`src/rtl/fetch_if.sv`:
```
// Instruction-memory read bus between fetch and memory.
// Signals: req/addr from fetch, ack/data from memory; master=fetch.
interface fetch_if;
  logic        mem_req;
  logic [31:0] mem_addr;
  logic        mem_ack;
  logic [31:0] mem_data;

  modport master (
    output mem_req,
    output mem_addr,
    input  mem_ack,
    input  mem_data
  );

  modport slave (
    input  mem_req,
    input  mem_addr,
    output mem_ack,
    output mem_data
  );
endinterface

```
`src/rtl/fetch.sv`:
```
// Multicycle fetch front end: one mem read per instr, waits for next PC.
// Ports: clk, reset (sync, active-low), fetch_en_i, pc_wd_i/pc_valid_i
// from writeback, mem (fetch_if.master: req/addr/ack/data),
// ir_o/pc_o/ir_valid_o/ir_ready_i to decode, fault_o/fault_cause_o,
// fetch_count_o. Optional macro FETCH_TIMEOUT_EN enables REQ timeout.
module fetch #(
  parameter logic [31:0] RESET_PC       = 32'h0000_0000,
  parameter int unsigned TIMEOUT_CYCLES = 16
) (
  input  logic        clk,
  input  logic        reset,
  input  logic        fetch_en_i,
  input  logic [31:0] pc_wd_i,
  input  logic        pc_valid_i,
  fetch_if.master     mem,
  output logic [31:0] ir_o,
  output logic [31:0] pc_o,
  output logic        ir_valid_o,
  input  logic        ir_ready_i,
  output logic        fault_o,
  output logic [1:0]  fault_cause_o,
  output logic [31:0] fetch_count_o
);

  typedef enum logic [2:0] {
    IDLE,
    REQ,
    HOLD,
    WAITPC,
    FAULT
  } state_e;

  localparam logic [1:0] CAUSE_MIS = 2'b01;
`ifdef FETCH_TIMEOUT_EN
  localparam logic [1:0] CAUSE_TMO = 2'b10;
  localparam int TW = $clog2(TIMEOUT_CYCLES + 1);
  localparam logic [TW-1:0] TMO_LAST = TW'(TIMEOUT_CYCLES - 1);
`endif

  state_e      state_q, state_d;
  logic [31:0] pc_q, pc_d;
  logic [31:0] ir_q, ir_d;
  logic        valid_q, valid_d;
  logic        req_q, req_d;
  logic [31:0] addr_q, addr_d;
  logic        fault_q, fault_d;
  logic [1:0]  cause_q, cause_d;
  logic [31:0] cnt_q, cnt_d;
`ifdef FETCH_TIMEOUT_EN
  logic [TW-1:0] tmo_q, tmo_d;
`endif

  always_ff @(posedge clk) begin
    if (!reset) begin
      state_q <= IDLE;
      pc_q    <= RESET_PC;
      ir_q    <= '0;
      valid_q <= 1'b0;
      req_q   <= 1'b0;
      addr_q  <= '0;
      fault_q <= 1'b0;
      cause_q <= 2'b00;
      cnt_q   <= '0;
`ifdef FETCH_TIMEOUT_EN
      tmo_q   <= '0;
`endif
    end else begin
      state_q <= state_d;
      pc_q    <= pc_d;
      ir_q    <= ir_d;
      valid_q <= valid_d;
      req_q   <= req_d;
      addr_q  <= addr_d;
      fault_q <= fault_d;
      cause_q <= cause_d;
      cnt_q   <= cnt_d;
`ifdef FETCH_TIMEOUT_EN
      tmo_q   <= tmo_d;
`endif
    end
  end

  always_comb begin
    state_d = state_q;
    pc_d    = pc_q;
    ir_d    = ir_q;
    valid_d = valid_q;
    req_d   = req_q;
    addr_d  = addr_q;
    fault_d = fault_q;
    cause_d = cause_q;
    cnt_d   = cnt_q;
`ifdef FETCH_TIMEOUT_EN
    tmo_d   = tmo_q;
`endif
    unique case (state_q)
      IDLE: begin
        if (fetch_en_i) begin
          if (RESET_PC[1:0] != 2'b00) begin
            fault_d = 1'b1;
            cause_d = CAUSE_MIS;
            state_d = FAULT;
          end else begin
            req_d   = 1'b1;
            addr_d  = pc_q;
            state_d = REQ;
`ifdef FETCH_TIMEOUT_EN
            tmo_d   = '0;
`endif
          end
        end
      end
      REQ: begin
        if (mem.mem_ack) begin
          ir_d    = mem.mem_data;
          valid_d = 1'b1;
          req_d   = 1'b0;
          cnt_d   = cnt_q + 32'd1;
          state_d = HOLD;
        end
`ifdef FETCH_TIMEOUT_EN
        // Ack on the limit cycle wins over the timeout.
        else if (tmo_q == TMO_LAST) begin
          req_d   = 1'b0;
          fault_d = 1'b1;
          cause_d = CAUSE_TMO;
          state_d = FAULT;
        end else begin
          tmo_d = tmo_q + TW'(1);
        end
`endif
      end
      HOLD: begin
        // pc_valid_i here is dropped; writeback must re-strobe.
        if (ir_ready_i) begin
          valid_d = 1'b0;
          state_d = WAITPC;
        end
      end
      WAITPC: begin
        if (pc_valid_i) begin
          pc_d = pc_wd_i;
          if (pc_wd_i[1:0] == 2'b00) begin
            req_d   = 1'b1;
            addr_d  = pc_wd_i;
            state_d = REQ;
`ifdef FETCH_TIMEOUT_EN
            tmo_d   = '0;
`endif
          end else begin
            fault_d = 1'b1;
            cause_d = CAUSE_MIS;
            state_d = FAULT;
          end
        end
      end
      FAULT: begin
        req_d   = 1'b0;
        valid_d = 1'b0;
      end
      default: state_d = IDLE;
    endcase
  end

  assign mem.mem_req   = req_q;
  assign mem.mem_addr  = addr_q;
  assign ir_o          = ir_q;
  assign pc_o          = pc_q;
  assign ir_valid_o    = valid_q;
  assign fault_o       = fault_q;
  assign fault_cause_o = cause_q;
  assign fetch_count_o = cnt_q;

endmodule

```
`src/flat_wrapper.sv`:
```
// flat-port wrapper written by rule: the top's interface ports become plain ports
module fetch_flat 
#(
  parameter logic [31:0] RESET_PC       = 32'h0000_0000,
  parameter int unsigned TIMEOUT_CYCLES = 16
)
  (clk, reset, fetch_en_i, pc_wd_i, pc_valid_i, ir_o, pc_o, ir_valid_o, ir_ready_i, fault_o, fault_cause_o, fetch_count_o, mem_mem_req, mem_mem_addr, mem_mem_ack, mem_mem_data);
  fetch_if mem_i ();
  input  logic clk;
  input  logic reset;
  input  logic fetch_en_i;
  input  logic [31:0] pc_wd_i;
  input  logic pc_valid_i;
  output logic [31:0] ir_o;
  output logic [31:0] pc_o;
  output logic ir_valid_o;
  input  logic ir_ready_i;
  output logic fault_o;
  output logic [1:0] fault_cause_o;
  output logic [31:0] fetch_count_o;
  output wire logic [$bits(mem_i.mem_req)-1:0] mem_mem_req;
  output wire logic [$bits(mem_i.mem_addr)-1:0] mem_mem_addr;
  input wire logic [$bits(mem_i.mem_ack)-1:0] mem_mem_ack;
  input wire logic [$bits(mem_i.mem_data)-1:0] mem_mem_data;
  assign mem_mem_req = mem_i.mem_req;
  assign mem_mem_addr = mem_i.mem_addr;
  assign mem_i.mem_ack = mem_mem_ack;
  assign mem_i.mem_data = mem_mem_data;
  fetch #(.RESET_PC(RESET_PC), .TIMEOUT_CYCLES(TIMEOUT_CYCLES)) u_core (.clk(clk), .reset(reset), .fetch_en_i(fetch_en_i), .pc_wd_i(pc_wd_i), .pc_valid_i(pc_valid_i), .mem(mem_i), .ir_o(ir_o), .pc_o(pc_o), .ir_valid_o(ir_valid_o), .ir_ready_i(ir_ready_i), .fault_o(fault_o), .fault_cause_o(fault_cause_o), .fetch_count_o(fetch_count_o));
endmodule
```
`config.mk`:
```
export PLATFORM = ihp-sg13g2
export DESIGN_NAME = fetch_flat
export DESIGN_NICKNAME = d
export VERILOG_FILES = /design/src/rtl/fetch_if.sv /design/src/rtl/fetch.sv /design/src/flat_wrapper.sv
export SDC_FILE = /design/constraint.sdc
export NUM_CORES = 1
export LEC_CHECK = 0
export BUFFER_PORTS_ARGS = -buffer_cell sg13g2_buf_2
export CAP_MARGIN = 20
export CORE_MARGIN = 25
export CORE_UTILIZATION = 40
export DETAILED_ROUTE_END_ITERATION = 6
export SLEW_MARGIN = 20
export SYNTH_ARGS = -nofsm -noshare
export SYNTH_HDL_FRONTEND = slang
export SYNTH_SLANG_ARGS = --single-unit
```
`constraint.sdc`:
```
create_clock -name clk -period 1.4 [get_ports clk]
set_input_delay 0.07 -clock clk [delete_from_list [all_inputs] [get_ports clk]]
set_output_delay 0.07 -clock clk [all_outputs]
set_load 0.02 [all_outputs]
```
Word level (Yosys, flattened, before mapping). Cells that the tools add are included.

Add/subtract/negate cells: 1. Multiply operators: 0. Divide/modulo/power cells: 0. Order comparisons: 0. Equal/unequal tests: 9. Shifts and indexed selects: 0. Mux-type cells: 18. Bitwise logic cells: 2. Reduce and logical (&&, ||, !) cells: 12.

Operators with widths (count): 32-bit two-way mux (3); 32-bit case mux with 2 select lines (1); 32-bit by 1-bit adder with 32-bit output, second input constant (1); 3-bit two-way mux (5); 3-bit case mux with 5 select lines (1); 5-bit AND reduction (2); 2-bit != test, second input constant (4); 3-bit by 2-bit equality test with 1-bit output, second input constant (2); 1-bit two-way mux (6); 3-bit AND reduction (2); 1-bit case mux with 4 select lines (1); 2-bit AND reduction (2); 4-bit AND reduction (1); 4-bit nonzero test (1); 3-bit by 1-bit equality test with 1-bit output, second input constant (1); 3-bit equality test, second input constant (1); 3-bit zero test (1); 1-bit case mux with 3 select lines (1); 3-bit nonzero test (1); 2-bit zero test (1); 2-bit by 1-bit != test with 1-bit output, second input constant (1); 1-bit NOT (2); 2-bit nonzero test (1).

Bits in registers: 134. Latch bits: 0. Bits in writable memories: 0. ROM bits: 0. Input bits: 70. Output and inout bits: 133. Memories kept: 0.

Depth between registers and ports, before layout. Gate-level depths: netlist (run 1).

Depth in word-level cells: 4. Mapped depth: 8. Gate-level depth less buffers: 5.

Least setup slack after synthesis (run 1). OpenSTA, ideal clock, no wires.

Kind: reg2reg. Start: register u_core.state_q[1]. End: register u_core.cnt_q[25] (netlist: u_core.fetch_count_o[25]). Setup time: 0.125 ns. Arrival time: 1.183 ns. Data required time: 1.275 ns. Path slack: 0.091 ns. Cell stages (with the launch flop): 9. Period minus slack after synthesis: 1.309 ns. Cell sequence: dfrbpq_1 -> buf_16 -> nand3b_1 -> buf_4 -> nor4_2 -> nand4_1 -> buf_4 -> or3_1 -> a21oi_2.

Word-level cells in the longest chain between the ends: 2.

Ends and longest elaborated chain: start, declared (line fetch.sv:40) `state_e state_q, state_d;`; start signal, assigned (line fetch.sv:68) `state_q <= state_d;`; 3-bit by 1-bit equality test with 1-bit output (line fetch.sv:96) `unique case (state_q)`; 2-bit AND reduction (no source line); end signal, assigned (line fetch.sv:76) `cnt_q <= cnt_d;`; end, declared (line fetch.sv:48) `logic [31:0] cnt_q, cnt_d;`.

No other way between the ends. A chain may end at the register's enable or synchronous reset.

Final worst setup path (run 1).
Start: register u_core.state_q[0]. End: register u_core.cnt_q[19] (netlist: u_core.fetch_count_o[19]).

Same word-level chain as after synthesis.

==> results.md, run 1 <==
* Result of the run: finished, violations left
* Violations in the final reports: max-fanout violations
* Critical Path AT at 1.55 ns
* Drt pass-1 iters at 4
* Final Net Count at 1,234
* Starting density of the core at 41.36%
* Relative slew slack at 89.14%
* Total of fill cells in the finished design at 1,465
* Endpoint required time on the critical path at 1.65 ns
* Yosys reg bits at 134
* RSZ-0062 raised after global routing: false
* Die footprint at 48,920 sq um
* Number of hold violations in the final report at 0
* Vias in the first global route at 6,189
* Maximum number of buffers from clock root to sink at 3
* Top routing layer in use: Metal4
* Critical-path maximum fanout at 6
* Count of unique library cells instantiated by Yosys at 34
* Number of warnings printed during yosys synthesis at 1
* Aggregate global-route resource usage at 7.736%
* Pre-CTS worst setup slack at -0.02186 ns
* Area added between synthesis and finish at 49.36%
* FF-to-FF End: u_core.fetch_count_o[19]
* Number of maximum-capacitance violations at 0
* Average via count per standard cell at 5.075
* Syn_area_per_cell at 17.42 sq um
* Maximum clock skew at final layout at 0.008729 ns
* Amount of wire on Metal4 after detailed routing at 451 um
* Final RePlAce weighted congestion at 0.5553
* Final-report max-slew violation count at 0
* Critical setup path kind: reg2reg
* Total Neg Setup Slack at 0 ns
* I/O pin total at 203
* Count of inserted antenna diode cells at 0
* Sequential-to-total area share from yosys stat at 56.01%
* Worst-path clk slew at 0.02 ns
* Clock root cell: sg13g2_buf_8
* Number of remaining DRC errors at 0
* Cells after Synth at 673
* Final setup violating endpoints at 0
* Commonest non-fill, non-tap cells in the layout: sg13g2_buf_2, sg13g2_dfrbpq_1, sg13g2_tiehi
* Number of clock buffers inserted by TritonCTS at 49
* Setup slack of the critical path after layout at 0.1006 ns
* Wirelength, routed at 28.66 mm
* LEAKAGE at 797.7 nW
* Ratio of final minimum period to clock period at 92.82%
* Number of antenna-violating nets in the routed design at 0
* Sinks on the clock net at 134
* Num tapcells at 0
* Peak supply drop at 15.43 mV
* Critical Path Source Type: flip-flop
* Final Critical Period at 1.299 ns
* Category of the worst setup path capture point: flip-flop
* Top_reg_cell synth: sg13g2_dfrbpq_1
* Die Span X at 221.2 um
* Via total after detailed routing at 5,928
* Core outline area at 28,340 sq um
* Number of H-tree branching levels at 5
* Cell depth of the worst hold path at 4
* Clock network latency to the later pin of the worst-skew pair at 0.37 ns
* Global-route wire length before repair at 42.62 mm
* Number of max-fanout violations in the final report at 1
* HP Class: in2reg
* HP Start: mem_mem_ack
* Cell Rows at 44
* FF-to-FF setup slack at 0.10 ns
* DRT Metal2 WL at 15.36 mm
* Power density of the placed cells at 625.2 nW/um^2
* Final HPWL DP at 21.58 mm
* Pin count of the biggest net entering global routing at 17
* Wirelength per Cell at 24.54 um
* Antenna violations before repair at 0
* Die Ht at 221.2 um
* Pin slew with the least headroom to its limit at 0.2722 ns
* Proportion of layout cells with a drive suffix above 1 at 24.40%
* Residual overflow from global routing at 0
* Number of cells on the worst reg-to-reg path at 7
* Fmax at 769.6 MHz
* Most common library cell in the layout ignoring fill and taps: sg13g2_buf_2
* Launching point of the worst reg2reg path: u_core.state_q[0]
* Endpoint, Worst Hold: u_core.mem.mem_req
* Cell area after synthesis at 11,720 sq um
* TritonCTS clock tree: done
* Iter 0 DRT Violations at 257
* Count of port buffers added during placement at 201
* Routed wire length on Metal3 at 12.85 mm
## how the worst max path moves through the flow
stage                                 start                        to  slack [ns]
final                     u_core.state_q[0]  u_core.fetch_count_o[19]        0.10
after global routing      u_core.state_q[0]  u_core.fetch_count_o[29]       0.004
after CTS                 u_core.state_q[0]           u_core.ir_o[13]        0.01
after detailed placement  u_core.state_q[0]           u_core.ir_o[13]       -0.02
after global placement    u_core.state_q[0]           u_core.ir_o[21]      -0.002
after floorplan           u_core.state_q[1]  u_core.fetch_count_o[25]        0.09
## power by group
part	switching (W)	internal (W)	total, W
registers	0.0000375	0.00532	0.00536
clock network	0.00140	0.00340	0.00480
logic	0.000391	0.000399	0.000790
total	0.00183	0.00911	0.0109
## what timing repair did
item / in CTS / in global routing
resized for setup: 0 / 6
pin swaps: 1 / 2
setup buffers: 1 / 1
setup endpoints to repair: 11 / 25
hold endpoints to repair: 100 / 0
gates cloned: 0 / 0
hold buffers: 66 / 0
## per-stage QoR
stage          instances  util [%]  hold WS, ns  power (W)  cell area [sq um]
3_3_place_gp        1045     52.43       0.2406   0.006055              14860
6_report            1168     61.77      0.02396    0.01095              17510
3_5_place_dp        1045     52.43       0.2438   0.006063              14860
4_1_cts             1167     61.71     0.008124    0.01101              17490
2_1_floorplan        806         -       0.1565   0.005784              12690
5_1_grt             1168     61.77      0.02019    0.01129              17510
## synthesized netlist by cell type, types with 4 or more instances
master,count,share of area [%]
sg13g2_or3_1,6,0.65
sg13g2_buf_2,4,0.31
sg13g2_dfrbpq_1,134,56
sg13g2_nor3_1,5,0.39
sg13g2_xor2_1,11,1.4
sg13g2_buf_1,45,2.8
sg13g2_xnor2_1,14,1.7
sg13g2_nand3b_1,5,0.54
sg13g2_nand3_1,10,0.77
sg13g2_nor2_1,35,2.2
sg13g2_inv_1,7,0.33
sg13g2_and2_1,5,0.39
sg13g2_a21oi_2,4,0.50
sg13g2_nand2b_1,66,5.1
sg13g2_nand2_1,115,7.1
sg13g2_mux2_1,32,5.0
sg13g2_a21oi_1,105,8.1
sg13g2_o21ai_1,40,3.1
sg13g2_nand4_1,7,0.65
## metal layers
metal,vias to the layer above,track usage [%]
Metal3,65,12.48
Metal2,2643,19.08
Metal1,3220,-
Metal5,-,0
Metal4,0,0.08150
## area by class of cell
cell class | count | area (sq um) | share of cell area, %
multi-input cells | 477 | 4652 | 26.57
clock buffers | 49 | 1504 | 8.592
clock inverters | 6 | 32.66 | 0.1865
flip-flops and latches | 134 | 6565 | 37.50
inverters | 7 | 38.10 | 0.2176
repair buffers | 360 | 3736 | 21.34
tie cells | 135 | 979.8 | 5.596
## critical path, cell delays in order (launching register included)
cell	delay (ns)
sg13g2_dfrbpq_1	0.22
sg13g2_nand3b_1	0.11
sg13g2_buf_4	0.10
sg13g2_nor4_2	0.21
sg13g2_nand4_1	0.28
sg13g2_buf_1	0.13
sg13g2_xnor2_1	0.09
sg13g2_nor2_1	0.05
## sequential cells by signal, summed over array words and instances, names as in the netlist
signal and cells:
u_core.fetch_count_o 32, u_core.ir_o 32, u_core.mem.mem_addr 32, u_core.pc_o 32, u_core.state_q 3, u_core.fault_o 1, u_core.ir_valid_o 1, u_core.mem.mem_req 1
## cell families after synthesis
group / synth area share, %
AND/OR/NAND/NOR: 19.40
buffers and inverters: 4.180
flip-flops: 56.01
XOR/XNOR: 3.096
AO/OA/AOI/OAI: 11.92
other: 0.1238
multiplexers: 5.279
Note: power is estimated with default switching activity, not from simulation.
==> run 2: changes to the inputs <==
REMOVE_ABC_BUFFERS = 1   (was default)
==> run 2 against run 1 <==
Compared with the run above: the flow still finishes with violations (max-fanout violations); largest cell class unchanged; critical path depth is 1 higher; combinational power grew 7.6%; core utilization up 0.43 points; clock power about the same; design area up 0.69%; critical endpoint is now u_core.fetch_count_o[27]; clock skew down 0.0028 ns; sequential power about the same; die area unchanged; power up 0.28%; clock-buffer cell count did not move; largest power group unchanged.
==> results.md, run 2 (same netlist as run 1, synthesis figures left out) <==
* Part of the total power dissipated in sequential elements at 48.8% (about the same)
* Top routing layer in use: Metal4
* Part of the total power dissipated in the clock network at 43.5% (-0.3 points)
* Starting density of the core at 41.36% (unchanged)
* TritonCTS clock tree: done
* Routed wire length on Metal3 at 12.63 mm (-1.8%)
* Number of hold violations in the final report at 0 (unchanged)
* Sw frac at 16.53% (-0.21 points)
* Number of max-fanout violations in the final report at 1 (unchanged)
* Number of non-filler instances in the completed layout at 1,167 (-0.086%)
* Amount of wire on Metal4 after detailed routing at 580 um (+29%)
* Count of port buffers added during placement at 201 (unchanged)
* Critical-path cell list: nand3_1 -> buf_2 -> nor4_2 -> buf_4 -> nand4_1 -> buf_2 -> or3_1 -> a21oi_2
* Result of the run: finished, violations left
* Final Net Count at 1,233 (-0.081%)
* Portion of total power attributed to combinational logic at 7.7% (+0.5 points)
* Final-report max-slew violation count at 0 (unchanged)
* Wirelength, routed at 28.60 mm (-0.21%)
* Endpoint, Worst Hold: u_core.mem.mem_req
* FF-to-FF setup slack at 0.08 ns (-0.02 ns)
* Fmax at 759.4 MHz (-1.3%)
* Final setup violating endpoints at 0 (unchanged)
* Critical setup path kind: reg2reg
* Core outline area at 28,340 sq um (unchanged)
* Vias in the first global route at 6,308 (+1.9%)
* HP Class: in2reg
* Drt pass-1 iters at 4 (unchanged)
* Iter 0 DRT Violations at 286 (+11%)
* Peak supply drop at 9.356 mV (-39%)
* Die footprint at 48,920 sq um (unchanged)
* Relative slew slack at 87.96% (-1.2 points)
* Cell seen most often among critical-path stages: sg13g2_buf_2
* Wirelength per Cell at 24.51 um (-0.13%)
* Critical Path Source Type: flip-flop
* Number of H-tree branching levels at 5 (unchanged)
* Count of inserted antenna diode cells at 0 (unchanged)
* Internal power contribution at 0.009161 W (+0.54%)
* Total Neg Setup Slack at 0 ns (unchanged)
* Placed cells at 1,045 (unchanged)
* Number of antenna-violating nets in the routed design at 0 (unchanged)
* Sinks on the clock net at 134 (unchanged)
* Number of remaining DRC errors at 0 (unchanged)
* Pin count of the biggest net entering global routing at 17 (unchanged)
* Worst-path clk slew at 0.02 ns (about the same)
* Final Critical Period at 1.317 ns (+0.01733 ns)
* I/O pin total at 203 (unchanged)
* Critical Path AT at 1.56 ns (about the same)
* RSZ-0062 raised after global routing: false
* Clock root cell: sg13g2_buf_8
* Die Span X at 221.2 um (unchanged)
* FF-to-FF End: u_core.fetch_count_o[27]
* Post-layout util at 62.20% (+0.43 points)
* Commonest non-fill, non-tap cells in the layout: sg13g2_buf_2, sg13g2_dfrbpq_1, sg13g2_tiehi
* Critical-path maximum fanout at 8 (+2)
* Average via count per standard cell at 5.104 (+0.56%)
* Ratio of final minimum period to clock period at 94.06% (+1.2 points)
* Residual overflow from global routing at 0 (unchanged)
* Via total after detailed routing at 5,956 (+0.47%)
* Number of cells on the worst reg-to-reg path at 8 (+1)
* Tot Pwr at 0.01098 W (+0.28%)
* Category of the worst setup path capture point: flip-flop
* Final RePlAce weighted congestion at 0.5635 (+1.5%)
* Global-route wire length before repair at 43.39 mm (+1.8%)
* Net switching component of the power at 0.001814 W (-0.99%)
* Pin slew with the least headroom to its limit at 0.3019 ns (+0.02974 ns)
* Cell Rows at 44 (unchanged)
* Cell depth of the worst hold path at 4 (unchanged)
* Clock network latency to the later pin of the worst-skew pair at 0.37 ns (about the same)
* Num tapcells at 0 (unchanged)
* Number of maximum-capacitance violations at 0 (unchanged)
* Proportion of layout cells with a drive suffix above 1 at 24.59% (+0.19 points)
* Final HPWL DP at 22.11 mm (+2.4%)
* Die Ht at 221.2 um (unchanged)
* DRT Metal2 WL at 15.40 mm (+0.24%)
* Total of fill cells in the finished design at 1,438 (-1.8%)
* Crit-path slowest cell: sg13g2_dfrbpq_1
* Number of clock buffers inserted by TritonCTS at 49 (unchanged)
* Violations in the final reports: max-fanout violations
* Antenna violations before repair at 0 (unchanged)
* Most common library cell in the layout ignoring fill and taps: sg13g2_buf_2
* Maximum clock skew at final layout at 0.005971 ns (-0.002757 ns)
* Slowest stage delay, CP at 0.21 ns (-0.07 ns)
* Power density of the placed cells at 622.6 nW/um^2 (-0.41%)
* Maximum number of buffers from clock root to sink at 3 (unchanged)
* HP Start: mem_mem_ack
* Launching point of the worst reg2reg path: u_core.fetch_count_o[9]
* Aggregate global-route resource usage at 7.816% (+0.080 points)
* LEAKAGE at 804.2 nW (+0.81%)
* Endpoint required time on the critical path at 1.64 ns (about the same)
* Area added between synthesis and finish at 50.40%
[run 2: changes by cell type in the layout (fill, tap and decap cells not counted)]
cell and change:
sg13g2_buf_8 +9, sg13g2_buf_2 -6, sg13g2_buf_1 -3, sg13g2_buf_4 -1
[run 2: layout make-up]
type                            instances  area, sq um  area share [%]
Multi-Input combinational cell        477         4652           26.39
Timing Repair Buffer                  359         3857           21.88
Inverter                                7        38.10          0.2161
Sequential cell                       134         6565           37.24
Clock buffer                           49         1504           8.532
Clock inverter                          6        32.66          0.1853
Tie cell                              135        979.8           5.558
[run 2: worst max-delay path by stage]
stage,startpoint,endpoint,depth (start not counted)
after detailed placement,u_core.state_q[1],u_core.fetch_count_o[31],6
after CTS,u_core.state_q[1],u_core.fetch_count_o[31],6
after floorplan,u_core.state_q[0],u_core.fetch_count_o[0],4
after global placement,u_core.state_q[1],u_core.fetch_count_o[30],6
final,u_core.fetch_count_o[9],u_core.fetch_count_o[27],8
after global routing,u_core.fetch_count_o[9],u_core.fetch_count_o[20],8
[run 2: routing by layer]
layer	track usage [%]	up-vias
Metal1	-	3213
Metal2	19.61	2665
Metal3	12.37	78
Metal4	0.06339	0
Metal5	0	-
[run 2: power groups by stage]
stage               Combinational (W)  Clock, W  Sequential [W]
floorplan                    0.000337         0         0.00545
CTS                          0.000844   0.00485         0.00535
global route                 0.000926   0.00505         0.00536
finish                       0.000850   0.00477         0.00535
detailed placement           0.000728         0         0.00539
global placement             0.000724         0         0.00539
[run 2: what timing repair did]
action,CTS,global route
hold buffers,66,0
setup buffers,0,1
setup endpoints to repair,0,32
hold endpoints to repair,91,0
resized for setup,0,0
[run 2: critical path: cells and delay by family (launching register included)]
family	cells	cell delay, ns
AND/OR/NAND/NOR	4	0.50
buffers and inverters	3	0.42
AO/OA/AOI/OAI	1	0.07
flip-flops	1	0.21
[run 2: metrics by stage]
step	area [sq um]	hold slack [ns]	setup slack, ns
after floorplan	12230	0.1565	-1.297
after global placement	15000	0.2409	0.08668
after detailed placement	15000	0.2451	0.05162
after CTS	17610	0.01401	0.05359
after global routing	17630	0.009783	0.01016
final	17630	0.02659	0.08322
==> run 3: changes to the inputs <==
clock period = 1.5 ns   (was 1.4 ns; I/O delays follow)
==> run 3 against run 2 <==
Compared with the run above: the run still ends with max-fanout violations unresolved; non-clock buffer count is 4 lower; via count is 0.50% lower; design area is 0.93% lower; core utilization is 0.58 points lower.
==> results.md, run 3 (same netlist as run 1, synthesis figures left out) <==
* Part of the total power dissipated in sequential elements at 49.0% (+0.2 points)
* RSZ-0062 raised after global routing: false
* Final Net Count at 1,229 (-0.32%)
* Residual overflow from global routing at 0 (unchanged)
* Power density of the placed cells at 584.9 nW/um^2 (-6.1%)
* Starting density of the core at 41.36% (unchanged)
* Critical-path maximum fanout at 8 (unchanged)
* Number of H-tree branching levels at 5 (unchanged)
* Hold WS at 0.03475 ns (+0.008165 ns)
* Endpoint required time on the critical path at 1.74 ns (+0.10 ns)
* Post-layout instance area at 17,470 sq um (-0.93%)
* Internal power contribution at 0.008518 W (-7.0%)
* Wirelength, routed at 28.57 mm (-0.12%)
* Drt pass-1 iters at 4 (unchanged)
* Final HPWL DP at 21.70 mm (-1.8%)
* Maximum clock skew at final layout at 0.005703 ns (-0.0002679 ns)
* Critical Path AT at 1.62 ns (+0.06 ns)
* Die Ht at 221.2 um (unchanged)
* Net switching component of the power at 0.001696 W (-6.5%)
* Final setup violating endpoints at 0 (unchanged)
* Commonest non-fill, non-tap cells in the layout: sg13g2_buf_2, sg13g2_dfrbpq_1, sg13g2_tiehi
* Vias in the first global route at 6,245 (-1.0%)
* Core outline area at 28,340 sq um (unchanged)
* Number of non-filler instances in the completed layout at 1,163 (-0.34%)
* Pin count of the biggest net entering global routing at 17 (unchanged)
* Average via count per standard cell at 5.095 (-0.16%)
* Placed Area at 14,820 sq um (-1.2%)
* Part of the total power dissipated in the clock network at 43.7% (+0.2 points)
* Critical Path Source Type: flip-flop
* Result of the run: finished, violations left
* Iter 0 DRT Violations at 250 (-13%)
* Fmax at 725.0 MHz (-4.5%)
* I/O pin total at 203 (unchanged)
* DRT Metal2 WL at 15.53 mm (+0.84%)
* Num tapcells at 0 (unchanged)
* Final Critical Period at 1.379 ns (+0.06255 ns)
* Clock root cell: sg13g2_buf_8
* Count of port buffers added during placement at 201 (unchanged)
* Global-route wire length before repair at 43.06 mm (-0.76%)
* Routed wire length on Metal3 at 12.82 mm (+1.5%)
* Top routing layer in use: Metal5
* Antenna violations before repair at 0 (unchanged)
* Total Neg Setup Slack at 0 ns (unchanged)
* TritonCTS clock tree: done
* Post-layout util at 61.63% (-0.58 points)
* Category of the worst setup path capture point: flip-flop
* Pin slew with the least headroom to its limit at 0.2741 ns (-0.02786 ns)
* Proportion of layout cells with a drive suffix above 1 at 23.39% (-1.2 points)
* Violations in the final reports: max-fanout violations
* Number of max-fanout violations in the final report at 1 (unchanged)
* Relative slew slack at 89.07% (+1.1 points)
* Worst-path clk slew at 0.03 ns (about the same)
* Critical setup path kind: reg2reg
* Most common library cell in the layout ignoring fill and taps: sg13g2_buf_2
* Portion of total power attributed to combinational logic at 7.4% (-0.3 points)
* Placed cells at 1,040 (-0.48%)
* Clock network latency to the later pin of the worst-skew pair at 0.37 ns (about the same)
* Via total after detailed routing at 5,926 (-0.50%)
* Number of hold violations in the final report at 0 (unchanged)
* Die Span X at 221.2 um (unchanged)
* HP Class: in2reg
* Amount of wire on Metal4 after detailed routing at 211 um (-64%)
* Peak supply drop at 10.21 mV (+9.1%)
* Maximum number of buffers from clock root to sink at 3 (unchanged)
* Sinks on the clock net at 134 (unchanged)
* Aggregate global-route resource usage at 7.794% (-0.022 points)
* Count of inserted antenna diode cells at 0 (unchanged)
* Number of maximum-capacitance violations at 0 (unchanged)
* Ratio of final minimum period to clock period at 91.96% (-2.1 points)
* Area added between synthesis and finish at 49.01%
* Final-report max-slew violation count at 0 (unchanged)
* Die footprint at 48,920 sq um (unchanged)
* Resize count post-CTS at 0 (unchanged)
* Wirelength per Cell at 24.56 um (+0.23%)
* Number of remaining DRC errors at 0 (unchanged)
* Sw frac at 16.60% (+0.078 points)
* Number of antenna-violating nets in the routed design at 0 (unchanged)
* LEAKAGE at 804.0 nW (about the same)
* Final RePlAce weighted congestion at 0.5584 (-0.91%)
* Number of clock buffers inserted by TritonCTS at 49 (unchanged)
* Cell Rows at 44 (unchanged)
## run 3: cell count changes in the layout (fill, tap and decap cells not counted)
cell and delta:
sg13g2_buf_8 -8, sg13g2_dlygate4sd3_1 +1, sg13g2_buf_1 +10, sg13g2_buf_2 -7
## run 3: metrics by stage
step	total power (W)	setup slack, ns
3_5_place_dp	0.005675	0.09690
4_1_cts	0.01027	0.09360
5_1_grt	0.01052	0.01393
3_3_place_gp	0.005670	0.1332
2_1_floorplan	0.005398	-1.197
6_report	0.01022	0.1207
## run 3: area by class of cell
type,count,area (sq um)
Fill cell,1455,10880
Clock buffer,49,1504
Clock inverter,6,32.66
Sequential cell,134,6565
Inverter,7,38.10
Multi-Input combinational cell,477,4652
Tie cell,135,979.8
Timing Repair Buffer,355,3694
## run 3: power by group through the flow
stage	clock (W)	sequential [W]	combinational [W]
after floorplan	0	0.00508	0.000314
after global placement	0	0.00504	0.000633
after detailed placement	0	0.00504	0.000635
after CTS	0.00453	0.00500	0.000746
after global routing	0.00469	0.00501	0.000821
final	0.00446	0.00500	0.000753
## run 3: path summary, 6_finish.rpt
path	startpoint	to	slack [ns]	cells past startpoint
hold reg to reg	u_core.mem.mem_addr[25]	u_core.mem.mem_addr[25]	0.30	2
setup reg to reg	u_core.state_q[1]	u_core.ir_o[20]	0.12	7
hold / removal	ir_ready_i	u_core.ir_valid_o	0.03	6
setup / recovery	u_core.state_q[1]	u_core.ir_o[20]	0.12	7
## run 3: layer usage
| metal | track usage (%) | vias to the layer above |
|---|---|---|
| Metal1 | - | 3199 |
| Metal2 | 19.34 | 2657 |
| Metal3 | 12.55 | 66 |
| Metal5 | 0 | - |
| Metal4 | 0 | 4 |
## run 3: critical path: stages (launching register included)
cell and delay [ns]:
sg13g2_dfrbpq_1 0.22, sg13g2_nand3b_1 0.11, sg13g2_buf_1 0.11, sg13g2_buf_1 0.18, sg13g2_buf_1 0.19, sg13g2_buf_1 0.22
sg13g2_o21ai_1 0.12, sg13g2_a21oi_1 0.10
## run 3: timing repair
item                                   in CTS  in global routing
setup buffers                               0                  1
endpoints found under the hold margin      94                  0
hold buffers                               67                  0
setup endpoints to repair                   0                  9
